**src/rtl/t5_pkg.sv**
```systemverilog
// t5_pkg: shared opcode constants, immediate formats and reset defaults
// for the barrel-threaded RV32I decode stage.
package t5_pkg;

    // RV32I major opcodes, idat[6:2]
    localparam logic [4:0] OPC_LOAD   = 5'b00000;
    localparam logic [4:0] OPC_MISC   = 5'b00011;
    localparam logic [4:0] OPC_OPIMM  = 5'b00100;
    localparam logic [4:0] OPC_AUIPC  = 5'b00101;
    localparam logic [4:0] OPC_STORE  = 5'b01000;
    localparam logic [4:0] OPC_OP     = 5'b01100;
    localparam logic [4:0] OPC_LUI    = 5'b01101;
    localparam logic [4:0] OPC_BRANCH = 5'b11000;
    localparam logic [4:0] OPC_JALR   = 5'b11001;
    localparam logic [4:0] OPC_JAL    = 5'b11011;
    localparam logic [4:0] OPC_SYSTEM = 5'b11100;

    // dopc after reset: LUI reads as a harmless bubble downstream
    localparam logic [4:0] RST_OPC = 5'h0D;

    typedef enum logic [2:0] {
        FMT_I,
        FMT_S,
        FMT_B,
        FMT_U,
        FMT_J,
        FMT_R
    } fmt_t;

    // True for the major opcodes this core implements
    function automatic logic opc_legal(input logic [4:0] opc);
        case (opc)
            OPC_LOAD, OPC_MISC, OPC_OPIMM, OPC_AUIPC, OPC_STORE, OPC_OP,
            OPC_LUI, OPC_BRANCH, OPC_JALR, OPC_JAL, OPC_SYSTEM: opc_legal = 1'b1;
            default:                                             opc_legal = 1'b0;
        endcase
    endfunction

endpackage

```
**src/rtl/t5_imm.sv**
```systemverilog
// t5_imm: combinational format detect and sign-extended immediate
// generation for one RV32I instruction word. idat[1:0] carries no
// immediate information and is not needed here.
module t5_imm
    import t5_pkg::*;
#(
    parameter int XLEN = 32
) (
    input  logic [31:2]     idat,
    output logic [XLEN-1:0] imm,
    output fmt_t            fmt
);

    logic s;
    assign s = idat[31];

    // Pick the format from the opcode; unknown opcodes decode as I-type
    always_comb begin
        fmt = FMT_I;
        case (idat[6:2])
            OPC_STORE:            fmt = FMT_S;
            OPC_BRANCH:           fmt = FMT_B;
            OPC_LUI, OPC_AUIPC:   fmt = FMT_U;
            OPC_JAL:              fmt = FMT_J;
            OPC_OP:               fmt = FMT_R;
            default:              fmt = FMT_I;
        endcase
    end

    // Assemble the immediate for the detected format
    always_comb begin
        imm = '0;
        case (fmt)
            FMT_I: imm = {{(XLEN-11){s}}, idat[30:20]};
            FMT_S: imm = {{(XLEN-11){s}}, idat[30:25], idat[11:7]};
            FMT_B: imm = {{(XLEN-12){s}}, idat[7], idat[30:25], idat[11:8], 1'b0};
            FMT_U: imm = {{(XLEN-31){s}}, idat[30:12], 12'b0};
            FMT_J: imm = {{(XLEN-20){s}}, idat[19:12], idat[20], idat[30:21], 1'b0};
            default: imm = '0;
        endcase
    end

endmodule

```
**src/rtl/t5_dec.sv**
```systemverilog
// t5_dec: decode stage of the barrel-threaded RV32I pipeline.
// Handshake: on both sides a beat transfers on a rising edge where valid
// and ready are both high; valid never waits on ready, and a held beat
// keeps its payload stable until it transfers or is flushed.
// A two-entry buffer (MAIN drives the outputs, SKID absorbs one beat while
// MAIN is stalled) lets fetch and execute stall independently. frdy is
// the registered inverse of the SKID valid bit.
module t5_dec
    import t5_pkg::*;
#(
    parameter int         XLEN    = 32,
    parameter int         NHART   = 4,
    parameter logic [4:0] RST_OPC = t5_pkg::RST_OPC,
    localparam int        HW      = $clog2(NHART)
) (
    input  logic            sclk,
    input  logic            srst_n,
    input  logic            fvld,
    output logic            frdy,
    input  logic [XLEN-1:0] fpc,
    input  logic [31:0]     idat,
    output logic [4:0]      rs1a,
    output logic [4:0]      rs2a,
    output logic [HW-1:0]   fhart,
    input  logic [XLEN-1:0] rs1d,
    input  logic [XLEN-1:0] rs2d,
    input  logic            kflush,
    input  logic [HW-1:0]   khart,
    input  logic            xrdy,
    output logic            dvld,
    output logic [XLEN-1:0] dop1,
    output logic [XLEN-1:0] dop2,
    output logic [XLEN-1:0] dcp1,
    output logic [XLEN-1:0] dcp2,
    output logic [XLEN-1:0] dpc,
    output logic [4:0]      dopc,
    output logic [2:0]      dfn3,
    output logic [6:0]      dfn7,
    output logic [4:0]      drd,
    output logic [HW-1:0]   dhart,
    output logic            dill
);

    typedef struct packed {
        logic [XLEN-1:0] op1;
        logic [XLEN-1:0] op2;
        logic [XLEN-1:0] cp1;
        logic [XLEN-1:0] cp2;
        logic [XLEN-1:0] pc;
        logic [4:0]      opc;
        logic [2:0]      fn3;
        logic [6:0]      fn7;
        logic [4:0]      rd;
        logic [HW-1:0]   hart;
        logic            ill;
    } beat_t;

    beat_t           nb, mb, sb;
    logic            m_v, s_v;
    logic [XLEN-1:0] imm;
    fmt_t            fmt;
    logic            kill_m, kill_s, m_live, s_live, m_hold, acc;

    t5_imm #(.XLEN(XLEN)) u_imm (
        .idat (idat[31:2]),
        .imm  (imm),
        .fmt  (fmt)
    );

    assign rs1a  = idat[19:15];
    assign rs2a  = idat[24:20];
    assign fhart = fpc[HW-1:0];
    assign frdy  = ~s_v;

    // Build the decoded beat from the fetch side and same-cycle RF data
    always_comb begin
        nb      = '0;
        nb.op1  = rs1d;
        case (idat[6:2])
            OPC_AUIPC, OPC_JAL, OPC_BRANCH: nb.op1 = fpc;
            OPC_LUI:                        nb.op1 = '0;
            default:                        nb.op1 = rs1d;
        endcase
        nb.op2  = (fmt == FMT_R) ? rs2d : imm;
        nb.cp1  = rs1d;
        nb.cp2  = rs2d;
        nb.pc   = fpc;
        nb.opc  = idat[6:2];
        nb.fn3  = idat[14:12];
        nb.fn7  = idat[31:25];
        nb.rd   = idat[11:7];
        nb.hart = fpc[HW-1:0];
        nb.ill  = (idat[1:0] != 2'b11) | ~opc_legal(idat[6:2]);
    end

    // Flush kills and the resulting survive / hold / accept conditions
    always_comb begin
        kill_m = kflush & m_v & (mb.hart == khart);
        kill_s = kflush & s_v & (sb.hart == khart);
        m_live = m_v & ~kill_m;
        s_live = s_v & ~kill_s;
        m_hold = m_live & ~xrdy;
        acc    = fvld & frdy & ~(kflush & (fpc[HW-1:0] == khart));
    end

    // Buffer update: MAIN holds, refills from SKID, or takes the new beat
    always_ff @(posedge sclk or negedge srst_n) begin
        if (!srst_n) begin
            mb     <= '0;
            mb.opc <= RST_OPC;
            sb     <= '0;
            m_v    <= 1'b0;
            s_v    <= 1'b0;
        end else if (m_hold) begin
            s_v <= s_live | acc;
            if (!s_live && acc) begin
                sb <= nb;
            end
        end else if (s_live) begin
            mb  <= sb;
            m_v <= 1'b1;
            s_v <= 1'b0;
        end else if (acc) begin
            mb  <= nb;
            m_v <= 1'b1;
            s_v <= 1'b0;
        end else begin
            m_v <= 1'b0;
            s_v <= 1'b0;
        end
    end

    assign dvld  = m_v;
    assign dop1  = mb.op1;
    assign dop2  = mb.op2;
    assign dcp1  = mb.cp1;
    assign dcp2  = mb.cp2;
    assign dpc   = mb.pc;
    assign dopc  = mb.opc;
    assign dfn3  = mb.fn3;
    assign dfn7  = mb.fn7;
    assign drd   = mb.rd;
    assign dhart = mb.hart;
    assign dill  = mb.ill;

endmodule

```
**config.mk**
```make
export PLATFORM = ihp-sg13g2
export DESIGN_NAME = t5_dec
export DESIGN_NICKNAME = d
export VERILOG_FILES = /design/src/rtl/t5_pkg.sv /design/src/rtl/t5_imm.sv /design/src/rtl/t5_dec.sv
export SDC_FILE = /design/constraint.sdc
export NUM_CORES = 1
export LEC_CHECK = 0
export BUFFER_PORTS_ARGS = -buffer_cell sg13g2_buf_1
export CORE_UTILIZATION = 50
export CTS_CLUSTER_DIAMETER = 120
export DETAILED_ROUTE_END_ITERATION = 7
export PLACE_DENSITY = 0.84
export SYNTH_ARGS = -nofsm -noshare
export SYNTH_HDL_FRONTEND = slang
export SYNTH_HIERARCHICAL = 1
export SYNTH_SLANG_ARGS = --single-unit
```
**constraint.sdc**
```tcl
create_clock -name sclk -period 2.4 [get_ports sclk]
set_input_delay 0.36 -clock sclk [delete_from_list [all_inputs] [get_ports sclk]]
set_output_delay 0.36 -clock sclk [all_outputs]
set_load 0.02 [all_outputs]
```
======== Word-level counts from Yosys, hierarchy flattened ========
Memory sizes are Yosys's and may differ from the RTL's.
Index checks and enable logic that the tools add are counted.
cells by class
  muxes and demuxes ....................... 9
  eq/ne operators ......................... 15
  reductions and logical operators ........ 8
  bitwise operators ....................... 19
operators by type and width
  operator                                              number
  2-to-1 mux 183 bit                                    2
  case mux 32 bit (5 select lines)                      1
  case mux 32 bit (2 select lines)                      1
  2-to-1 mux 32 bit                                     1
  equality test 5 x 4 -> 1 bit (second input constant)  3
  case mux 3 bit (5 select lines)                       1
  AND 1 bit                                             10
  equality test 5 bit (second input constant)           2
  NOT 1 bit                                             7
  equality test 2 bit                                   3
  equality test 3 x 2 -> 1 bit (second input constant)  2
  equality test 3 bit (second input constant)           2
  equality test 5 x 3 -> 1 bit (second input constant)  1
  AND reduction 2 bit                                   2
  equality test 3 x 1 -> 1 bit (second input constant)  1
  zero test 3 bit                                       1
  2-to-1 mux 1 bit                                      3
  OR reduction 3 bit                                    1
  inequality test 2 bit (second input constant)         1
  OR 1 bit                                              2
  nonzero test 2 bit                                    1
  OR reduction 2 bit                                    1
  logical AND 1 bit                                     1
  zero test 1 bit                                       1
storage, ports and cells
  bits in read-only memories .............. 32
  input port bits ......................... 135
  output and inout port bits .............. 197
  memories kept ........................... 1
  word-level logic and storage cells ...... 76
  register bits after elaboration ......... 368
memory list
  memory            depth  bits a word  rd ports  clocked after memory_dff  wr ports  RTL line      RTL
  (name not given)  32     1            1         0                         0         t5_pkg.sv:32  case (opc)

======== Logic depth before layout (Yosys ltp) ========
Gate-level depths: netlist of run 1.
  depth in word-level cells ............... 8
  mapped depth ............................ 10
  gate-level depth less buffers ........... 8

======== Modules after synthesis ========
Netlist of run 1, hierarchy kept.
by module, submodules not included
  module  instances  area an instance (µm²)  sequential area each (µm²)  cells each
  t5_dec  1          31241.5                 17831.9                     1302
  t5_imm  1          718.4                   0.0                         69

======== Least setup slack after synthesis of run 1 ========
No wires, ideal clock.
  path kind ............................... input port to flip-flop
  from .................................... in idat[6]
  to ...................................... reg mb, in the netlist dop2[11]
  required time ........................... 2.278 ns
  arrival time ............................ 1.663 ns
  stages on the path ...................... 10
  setup time .............................. 0.122 ns
  slack ................................... 0.615 ns
  path buffers ............................ 3
  cells stage by stage .................... nand2b_1 -> nor3_1 -> buf_2 -> nand2b_1 -> nand3b_1 -> buf_1 -> buf_1 -> mux2_1 -> mux2_1 -> mux2_1
between the ends
  word-level cells in the longest chain between the ends .. 8
  elaborated cells between the ends (all ways) .. 18
  classes of those cells .................. 11 x eq/ne; 5 x mux; 2 x reduce/logical
ends and longest elaborated chain
  what                                                                          RTL line       RTL
  from (decl)                                                                   t5_dec.sv:21   input logic [31:0] idat,
  equality test 5 x 4 -> 1 bit or equality test 5 x 3 -> 1 bit (tied branches)  t5_imm.sv:20   case (idat[6:2])
  OR reduction 2 bit                                                            t5_imm.sv:20
  case mux 3 bit (5 select lines) (*)                                           t5_imm.sv:20
  via fmt[1]                                                                    t5_dec.sv:61   fmt_t fmt;
  equality test 3 bit (tied with other cells)                                   t5_imm.sv:33   case (fmt)
  case mux 32 bit (5 select lines)                                              t5_imm.sv:33
  2-to-1 mux 32 bit (*)                                                         t5_dec.sv:84   nb.op2 = (fmt == FMT_R) ? rs2d : imm;
  2-to-1 mux 183 bit (*)                                                        t5_dec.sv:123  end else if (acc) begin
  2-to-1 mux 183 bit (*)                                                        t5_dec.sv:119  end else if (s_live) begin
  to (signal assigned)                                                          t5_dec.sv:124  mb <= nb;
  to (decl)                                                                     t5_dec.sv:58   beat_t nb, mb, sb;
Mark *: on every way through the listed nets, which the timed path passes. The rest lies on a longest branch. The select of a mux whose other input is x is not followed.
A chain may end at the register's enable or synchronous reset.

==> results.cfg, run 1 <==
[clock_network]
cts_tree = built
cts_setup_buffers = 0
cts_inserted_buffers = 55
cts_hold_buf = 0
clk_latency_ns = 0.33
cts-root-buf = buf_8
clkTransAtPathRegs_ns = 0.03
htree_levels = 3
cts_sinks = 364
cts_resized = 0
clock_path_buffers = 3

[status]
status = completed

[route]
drtIter0Drc = 664
drcViolationCount = 0
wire_per_inst_um = 36.6
routedLengthmetal2_um = 36300
drt_wl_total_um = 68500
vias_per_cell = 6.78
drt-pass1-iter-count = 4
wl_metal3_um = 30300
wl_metal4_um = 1980
num_vias = 12700
postRouteAntennaNets = 0

[pwr]
internal_power_w = 0.0182
p_leak_nw = 1920
combPwrFrac = 0.238
clock_power_share = 0.204
p_seq_frac = 0.557
irDropWorstVdd_uv = 10200
swShare = 0.243
powerDensity_mw_per_mm2 = 648
switching_power_w = 0.00584

[global_route]
track_usage = 0.105
antenna_found_initial = 0
grtUsagemetal4 = 0.000881
grt_overflow = 0
grt_pass1_vias = 13500
global_route.usage.metal2 = 0.263
gr-max-usage-layer = Metal2
grt_first_pass_wirelength_um = 102000
grt_start_max_net_pins = 9
grt_use_metal3 = 0.166

[logic_synthesis]
syn_inst = 1371
synth-warning-count = 4
syn_area_mm2 = 0.0320
synth_nets = 1506
ys_seq_area_frac = 0.558
synth_top_flop_cell = dfrbpq_1
synth.distinct_cells = 29
avgSynthCellArea_um2 = 23.3
synth-seq-cells = 364

[sta]
drv_fanout = 0
setup_ws_ns = 0.565
final_max_slew_viol_count = 0
finalHoldViolCount = 0
clock.fmax_ghz = 0.545
fin_crit_sh = 0.765
period_minus_slack_ns = 1.84
tns_ns = 0
grt_setup_unrepaired = false
tightest_slew_ns = 0.352
finalSetupViolCount = 0
clock_skew_ns = 0.00986
max-slew-margin-rel = 0.860

[floorplanning]
dieArea_mm2 = 0.0828
rows = 66
die_y_um = 288
core-area_mm2 = 0.0630
start_util = 0.507
n_tap_cell = 0
ios = 332
die_w_um = 288

[layout]
fillers = 2994
layout_commonest_cell = buf_1
drive_above_1_share = 0.0524
diodes = 0
final_cell_mix = buf_1, mux2_1, dfrbpq_1, o21ai_1, a22oi_1
regArea_mm2 = 0.0178
nets = 2005
multi_input_area_mm2 = 0.0125
areaGrowthSynthToFinish_pct = 16.1

[placed_design]
preCtsSetupSlack_ns = 0.299
hpwlAfterDp_um = 54400
globalplace.congestion = 0.545
port_buffers = 331

[worst_setup_path]
worstSetupStartpointType = register
endpoint_kind = register
critical_path_class = reg -> reg
arrival_ns = 2.04
r2r_cells = 7
reg2reg_setup_slack_ns = 0.56
r2r_end = dcp2[23]
cp_data_required_time_ns = 2.60
crit_fanout = 8
r2r-start = sb[23]

[run]
cap_violations = 0

[worst_hold_path]
holdPathEnd = sb[73]
hold_depth = 2
hp-start = rs2d[18]
worstHoldPathType = in -> reg
critical path: stages (launching register included):
cell      delay [ns]
dfrbpq_1        0.22
xnor2_1         0.12
nand3_1         0.12
and2_1          0.32
buf_1           0.31
buf_1           0.30
mux2_1          0.23
mux2_1          0.11
worst max-delay path by stage:
stage	start	end	slack, ns	depth (start not counted)
finish	sb[23]	dcp2[23]	0.56	7
global route	sb[23]	dcp2[23]	0.42	7
CTS	sb[23]	dcp2[27]	0.54	7
detailed placement	idat[3]	dop2[14]	0.30	10
global placement	khart[0]	dcp2[27]	0.35	8
floorplan	idat[6]	dop2[11]	0.61	10
cells in the mapped netlist (20+ instances only):
library cell  number  area, um^2
a21o_1            20         254
a221oi_1          34         494
a22oi_1           68         738
buf_1             43         312
buf_2             31         281
buf_4             33         479
buf_8             21         495
dfrbpq_1         364       17800
mux2_1           475        8620
nand2_1           36         261
nand2b_1          36         327
nor2_1            35         254
o21ai_1          105         953
per-layer routing:
metal	up-vias	part of all wire
Metal1	6269	-
Metal2	6118	0.53
Metal3	301	0.44
Metal4	3	0.029
Metal5	-	0.00025
sequential cells by signal, indices dropped and copies added (netlist names):
register,count
dop2,32
dcp2,32
dvld,1
s_v,1
drd,5
dill,1
dpc,32
dfn7,7
dcp1,32
dfn3,3
dop1,32
sb,181
dopc,5
final cells by class:
| type | count | area share |
|---|---|---|
| sequential | 364 | 0.481 |
| inverter | 16 | 0.00235 |
| clock inverter | 1 | 0.000293 |
| multi-input combinational | 863 | 0.336 |
| timing repair buffer | 570 | 0.116 |
| clock buffer | 57 | 0.0644 |
cells by family (layout without fill, tap and decap cells):
| group | count (synthesis) | in the layout | synth area share |
|---|---|---|---|
| compound gates | 230 | 230 | 0.0773 |
| simple gates | 151 | 151 | 0.0401 |
| xor+xnor | 7 | 7 | 0.00318 |
| buf+inv | 144 | 644 | 0.0518 |
| flops | 364 | 364 | 0.558 |
| mux | 475 | 475 | 0.270 |
power groups by stage:
stage	clock network (W)	registers (W)	logic, W
after global placement	0	0.0134	0.00559
after detailed placement	0	0.0135	0.00575
after floorplan	0	0.0139	0.00324
after global routing	0.00516	0.0136	0.00618
final	0.00492	0.0134	0.00574
after CTS	0.00494	0.0134	0.00579
stage by stage:
step	hold slack [ns]	area [um^2]	instances	power [W]	util
2_1_floorplan	0.263	32000	1371	0.0171	-
3_3_place_gp	0.273	34700	1813	0.0190	0.551
3_5_place_dp	0.278	34700	1813	0.0192	0.551
4_1_cts	0.219	37100	1871	0.0241	0.589
5_1_grt	0.211	37100	1871	0.0250	0.589
6_report	0.259	37100	1871	0.0241	0.589
No activity file was read; power rests on OpenSTA's default activity.
==> inputs of run 2 (changes only) <==
--- a/config.mk
+++ b/config.mk
@@ -5,11 +5,12 @@
 export SDC_FILE = /design/constraint.sdc
 export NUM_CORES = 1
 export LEC_CHECK = 0
+export ABC_AREA = 1
 export BUFFER_PORTS_ARGS = -buffer_cell sg13g2_buf_1
 export CORE_UTILIZATION = 50
 export CTS_CLUSTER_DIAMETER = 120
 export DETAILED_ROUTE_END_ITERATION = 7
-export PLACE_DENSITY = 0.84
+export PLACE_DENSITY = 0.87
 export SYNTH_ARGS = -nofsm -noshare
 export SYNTH_HDL_FRONTEND = slang
 export SYNTH_HIERARCHICAL = 1
==> constraint.sdc (replaced) <==
create_clock -name sclk -period 1.6 [get_ports sclk]
set_input_delay 0.24 -clock sclk [delete_from_list [all_inputs] [get_ports sclk]]
set_output_delay 0.24 -clock sclk [all_outputs]
set_load 0.02 [all_outputs]
==> run 2 against run 1 <==
  * Sequential power grew 47%
  * Register-to-register slack worse by 0.48 ns
  * Critical path depth increased by 3
  * Utilization increased by 1.1 points
  * Final cell count grew 46%
  * Synthesized cell count up 55%
  * Die area rose by 3.9%
  * Power grew 48%
  * Fmax is 21% higher
==> results.cfg, run 2 <==
[worst_setup_path]
crit_fanout = 8
endpoint_kind = register
r2r-start = dpc[0]
cp_data_required_time_ns = 1.79
reg2reg_setup_slack_ns = 0.09
arrival_ns = 1.70
worstSetupStartpointType = register
r2r_cells = 10
r2r_end = sb[171]
critical_path_class = reg -> reg

[logic_synthesis]
synth_top_area_frac = 0.534
synth.most_common_cell = nand2_1
synth.distinct_cells = 27
synth_area_leaders = dfrbpq_1, nand2_1, o21ai_1, buf_8, inv_1
yosys.area.top_type = dfrbpq_1
synth-warning-count = 4
avgSynthCellArea_um2 = 15.7
synth-seq-cells = 364
syn_area_mm2 = 0.0334
syn_inst = 2129
synth_top_flop_cell = dfrbpq_1
synth_commonest_cells = nand2_1, o21ai_1, dfrbpq_1
ys_seq_area_frac = 0.534
synth_nets = 2264

[floorplanning]
dieArea_mm2 = 0.0861
n_tap_cell = 0
rows = 67
start_util = 0.512
core-area_mm2 = 0.0653
die_y_um = 293
ios = 332
die_w_um = 293

[run]
cap_violations = 0

[worst_hold_path]
holdPathEnd = sb[94]
worstHoldPathType = in -> reg
hold_depth = 3
hp-start = rs1d[7]

[route]
drtIter0Drc = 1153
drt_wl_total_um = 78200
wl_metal3_um = 33800
vias_per_cell = 6.24
drt-pass1-iter-count = 6
postRouteAntennaNets = 0
num_vias = 17000
drcViolationCount = 0
wire_per_inst_um = 28.7
routedLengthmetal2_um = 39900
wl_metal4_um = 4500

[sta]
drv_fanout = 0
final_max_slew_viol_count = 0
clock.fmax_ghz = 0.662
setup_ws_ns = 0.0884
period_minus_slack_ns = 1.51
finalSetupViolCount = 0
grt_setup_unrepaired = false
max-slew-margin-rel = 0.869
tightest_slew_ns = 0.330
tns_ns = 0
fin_crit_sh = 0.945
clock_skew_ns = 0.00582
finalHoldViolCount = 0

[global_route]
grt_first_pass_wirelength_um = 119000
grt_start_max_net_pins = 9
antenna_found_initial = 0
grt_overflow = 0
grt_pass1_vias = 16700
track_usage = 0.116

[status]
status = completed

[clock_network]
cts_hold_buf = 0
htree_levels = 3
cts_tree = built
clkTransAtPathRegs_ns = 0.03
cts_sinks = 364
cts-root-buf = buf_8
clk_latency_ns = 0.32
clock_path_buffers = 3
cts_inserted_buffers = 55

[placed_design]
globalplace.congestion = 0.580
port_buffers = 331
hpwlAfterDp_um = 61700
preCtsSetupSlack_ns = -0.145

[layout]
fillers = 3258
regArea_mm2 = 0.0178
drive_above_1_share = 0.0910
largest_reg_flops = 181
final_cell_mix = buf_1, nand2_1, o21ai_1, dfrbpq_1, inv_1
layout_commonest_cell = buf_1
areaGrowthSynthToFinish_pct = 17.2
nets = 2860
multi_input_area_mm2 = 0.0118
regMostFlops = sb
diodes = 0

[pwr]
powerDensity_mw_per_mm2 = 913
p_leak_nw = 1930
irDropWorstVdd_uv = 31000
run 2: changes by cell type after synthesis, sizes merged, moves of 104 or more:
| cell | change |
|---|---|
| nand2 | +528 |
| a21oi | +143 |
| inv | +184 |
| mux2 | -475 |
| nor2 | +104 |
| o21ai | +278 |
run 2: kinds of logic after synthesis:
family,Yosys count,synth area share
xor gates and xnor gates,4,0.00174
and+or+nand+nor,873,0.201
DFF,364,0.534
buffers and inverters,357,0.113
AOI/OAI and AO/OA,531,0.149
run 2: where the power goes:
group | switching, W | total (W) | internal (W)
Clock | 0.00267 | 0.00743 | 0.00475
Sequential | 0.00150 | 0.0197 | 0.0182
Combinational | 0.00547 | 0.00856 | 0.00308
Total | 0.00965 | 0.0357 | 0.0261
run 2: worst max path at each step:
stage	endpoint	startpoint
2_1_floorplan	dop2[10]	idat[3]
6_report	sb[171]	dpc[0]
4_1_cts	dcp1[5]	sb[24]
3_3_place_gp	dpc[24]	khart[0]
5_1_grt	sb[171]	dpc[0]
3_5_place_dp	dcp1[27]	khart[0]
run 2: stage by stage:
step | hold WS, ns | cell area, um^2 | total power (W) | utilization | cells
global placement | 0.276 | 36700 | 0.0277 | 0.562 | 2658
floorplan | 0.267 | 33400 | 0.0250 | - | 2129
CTS | 0.0712 | 39100 | 0.0357 | 0.599 | 2725
global route | 0.0696 | 39100 | 0.0372 | 0.600 | 2726
finish | 0.109 | 39100 | 0.0357 | 0.600 | 2726
detailed placement | 0.280 | 36700 | 0.0282 | 0.563 | 2667
run 2: final cells by class:
class	count	share of cell area
sequential	364	0.455
multi-input combinational	1408	0.301
timing repair buffer	696	0.154
clock buffer	57	0.0610
inverter	200	0.0282
clock inverter	1	0.000278
run 2: what timing repair did:
action / 4_1_cts / 5_1_grt
gates resized for setup: 1 / 6
pin swaps: 0 / 0
setup buffers: 0 / 1
setup endpoints to repair: 6 / 27
run 2: per-layer routing:
layer,part of all wire,up-vias,GRT usage
Metal1,-,8296,-
Metal2,0.51,8003,0.293
Metal5,0.00027,-,0
Metal4,0.057,8,0.00670
Metal3,0.43,692,0.178
run 2: worst max-delay path, stage by stage, from the launching register on:
cell and delay (ns):
dfrbpq_1 0.21, o21ai_1 0.13, nor2b_1 0.06, a21oi_2 0.13
nor2b_2 0.16, buf_8 0.11, buf_2 0.10, buf_8 0.08
buf_1 0.15, buf_1 0.13, o21ai_1 0.10
==> inputs of run 3 (changes only) <==
--- a/config.mk
+++ b/config.mk
@@ -8,9 +8,10 @@
 export ABC_AREA = 1
 export BUFFER_PORTS_ARGS = -buffer_cell sg13g2_buf_1
 export CORE_UTILIZATION = 50
-export CTS_CLUSTER_DIAMETER = 120
+export CTS_CLUSTER_DIAMETER = 100
 export DETAILED_ROUTE_END_ITERATION = 7
 export PLACE_DENSITY = 0.87
+export RECOVER_POWER = 50
 export SYNTH_ARGS = -nofsm -noshare
 export SYNTH_HDL_FRONTEND = slang
 export SYNTH_HIERARCHICAL = 1
==> run 3 against run 2 <==
  * Worst hold slack is essentially flat
  * Clock power is essentially flat
  * Routed wire length is essentially flat
  * First-iteration DRC count grew 3.8%
  * Count of clock-buffer cells in the layout is the same
  * Combinational power is essentially flat
  * Sequential share of layout area grew 0.085 points
==> results.cfg, run 3 (synthesis results as in run 2) <==
[route]
routedLengthmetal2_um = 39900
drt-pass1-iter-count = 5
wl_metal3_um = 33800
wl_metal4_um = 4540
vias_per_cell = 6.23
drt_wl_total_um = 78200
num_vias = 17000
postRouteAntennaNets = 0
drtIter0Drc = 1197
wire_per_inst_um = 28.7
drcViolationCount = 0

[placed_design]
port_buffers = 331
place_area_mm2 = 0.0367
hpwlAfterDp_um = 61700
globalplace.congestion = 0.580
preCtsSetupSlack_ns = -0.145

[worst_setup_path]
cp_data_required_time_ns = 1.80
endpoint_kind = register
crit_start = sb[24]
r2r_cells = 10
arrival_ns = 1.71
reg2reg_setup_slack_ns = 0.09
crit_fanout = 8
critical_path_class = reg -> reg
worstSetupStartpointType = register
r2r_end = dcp1[22]
setup.worst_path.end = dcp1[22]
r2r-start = sb[24]

[layout]
final_cell_mix = buf_1, nand2_1, o21ai_1, dfrbpq_1, inv_1
areaGrowthSynthToFinish_pct = 17.0
largest_reg_flops = 181
diodes = 0
layout_commonest_cell = buf_1
regMostFlops = sb
post-route-cell-area_mm2 = 0.0391
nets = 2860
drive_above_1_share = 0.0866
postLayoutCoreUtil = 0.599

[pwr]
irDropWorstVdd_uv = 31000
p_leak_nw = 1930
powerDensity_mw_per_mm2 = 914

[global_route]
antenna_found_initial = 0
grt_first_pass_wirelength_um = 119000
grt_overflow = 0
grt_start_max_net_pins = 9
track_usage = 0.116
grt_pass1_vias = 16700

[sta]
setup_ws_ns = 0.0924
max-slew-margin-rel = 0.867
final_max_slew_viol_count = 0
drv_fanout = 0
finalSetupViolCount = 0
period_minus_slack_ns = 1.51
finalHoldViolCount = 0
fin_crit_sh = 0.942
tightest_slew_ns = 0.334
grt_setup_unrepaired = false
clock.fmax_ghz = 0.663
clock_skew_ns = 0.00579

[floorplanning]
die_w_um = 293
n_tap_cell = 0
dieArea_mm2 = 0.0861
die_y_um = 293
start_util = 0.512
ios = 332
core-area_mm2 = 0.0653
rows = 67

[clock_network]
clock_path_buffers = 3
cts_sinks = 364
cts_tree = built
clk_latency_ns = 0.32
cts_hold_buf = 0
clkTransAtPathRegs_ns = 0.03
cts-root-buf = buf_8
htree_levels = 3
cts_inserted_buffers = 55

[status]
status = completed

[worst_hold_path]
worstHoldPathType = in -> reg

[run]
cap_violations = 0
## run 3: power by group
group          total (W)  internal, W  switching [W]
sequential        0.0197       0.0182        0.00149
combinational    0.00854      0.00307        0.00547
clock            0.00742      0.00475        0.00266
total             0.0357       0.0261        0.00962
## run 3: per-stage QoR
stage	hold slack, ns	cells	setup TNS, ns	power, W
floorplan	0.267	2129	0	0.0250
global placement	0.276	2658	0	0.0277
detailed placement	0.280	2667	-3.03	0.0282
CTS	0.0712	2725	0	0.0357
global route	0.0696	2726	0	0.0372
finish	0.109	2726	0	0.0357
## run 3: metal layers
layer	share of wire	up-vias	global-route usage
Metal5	0.00031	-	0
Metal2	0.51	7983	0.293
Metal3	0.43	689	0.178
Metal4	0.058	2	0.00670
Metal1	-	8301	-
## run 3: cell type report
cell class / instances / area [um^2]
Clock buffer: 57 / 2390
Clock inverter: 1 / 10.9
Fill cell: 3271 / 26200
Inverter: 200 / 1100
Multi-Input combinational cell: 1408 / 11800
Sequential cell: 364 / 17800
Timing Repair Buffer: 696 / 5960
## run 3: what timing repair did
item / in CTS / in global routing
setup endpoints to repair: 6 / 27
setup buffers: 0 / 1
resized for setup: 1 / 6
## run 3: how the worst min path moves through the flow
stage,cells after the start,slack (ns),end,start
floorplan,2,0.27,dopc[2],dopc[2]
global placement,2,0.28,dcp2[6],dcp2[6]
detailed placement,2,0.28,dpc[3],dpc[3]
CTS,3,0.07,sb[94],rs1d[7]
global route,3,0.07,sb[94],rs1d[7]
finish,3,0.11,sb[94],rs1d[7]
## run 3: worst max-delay path: stages (launching register included)
cell and delay (ns):
dfrbpq_1 0.21, xnor2_1 0.11, nand3_1 0.15, nand2_2 0.12, buf_4 0.17, buf_8 0.10
buf_1 0.16, buf_2 0.16, nand2_1 0.06, o21ai_1 0.07, o21ai_1 0.07
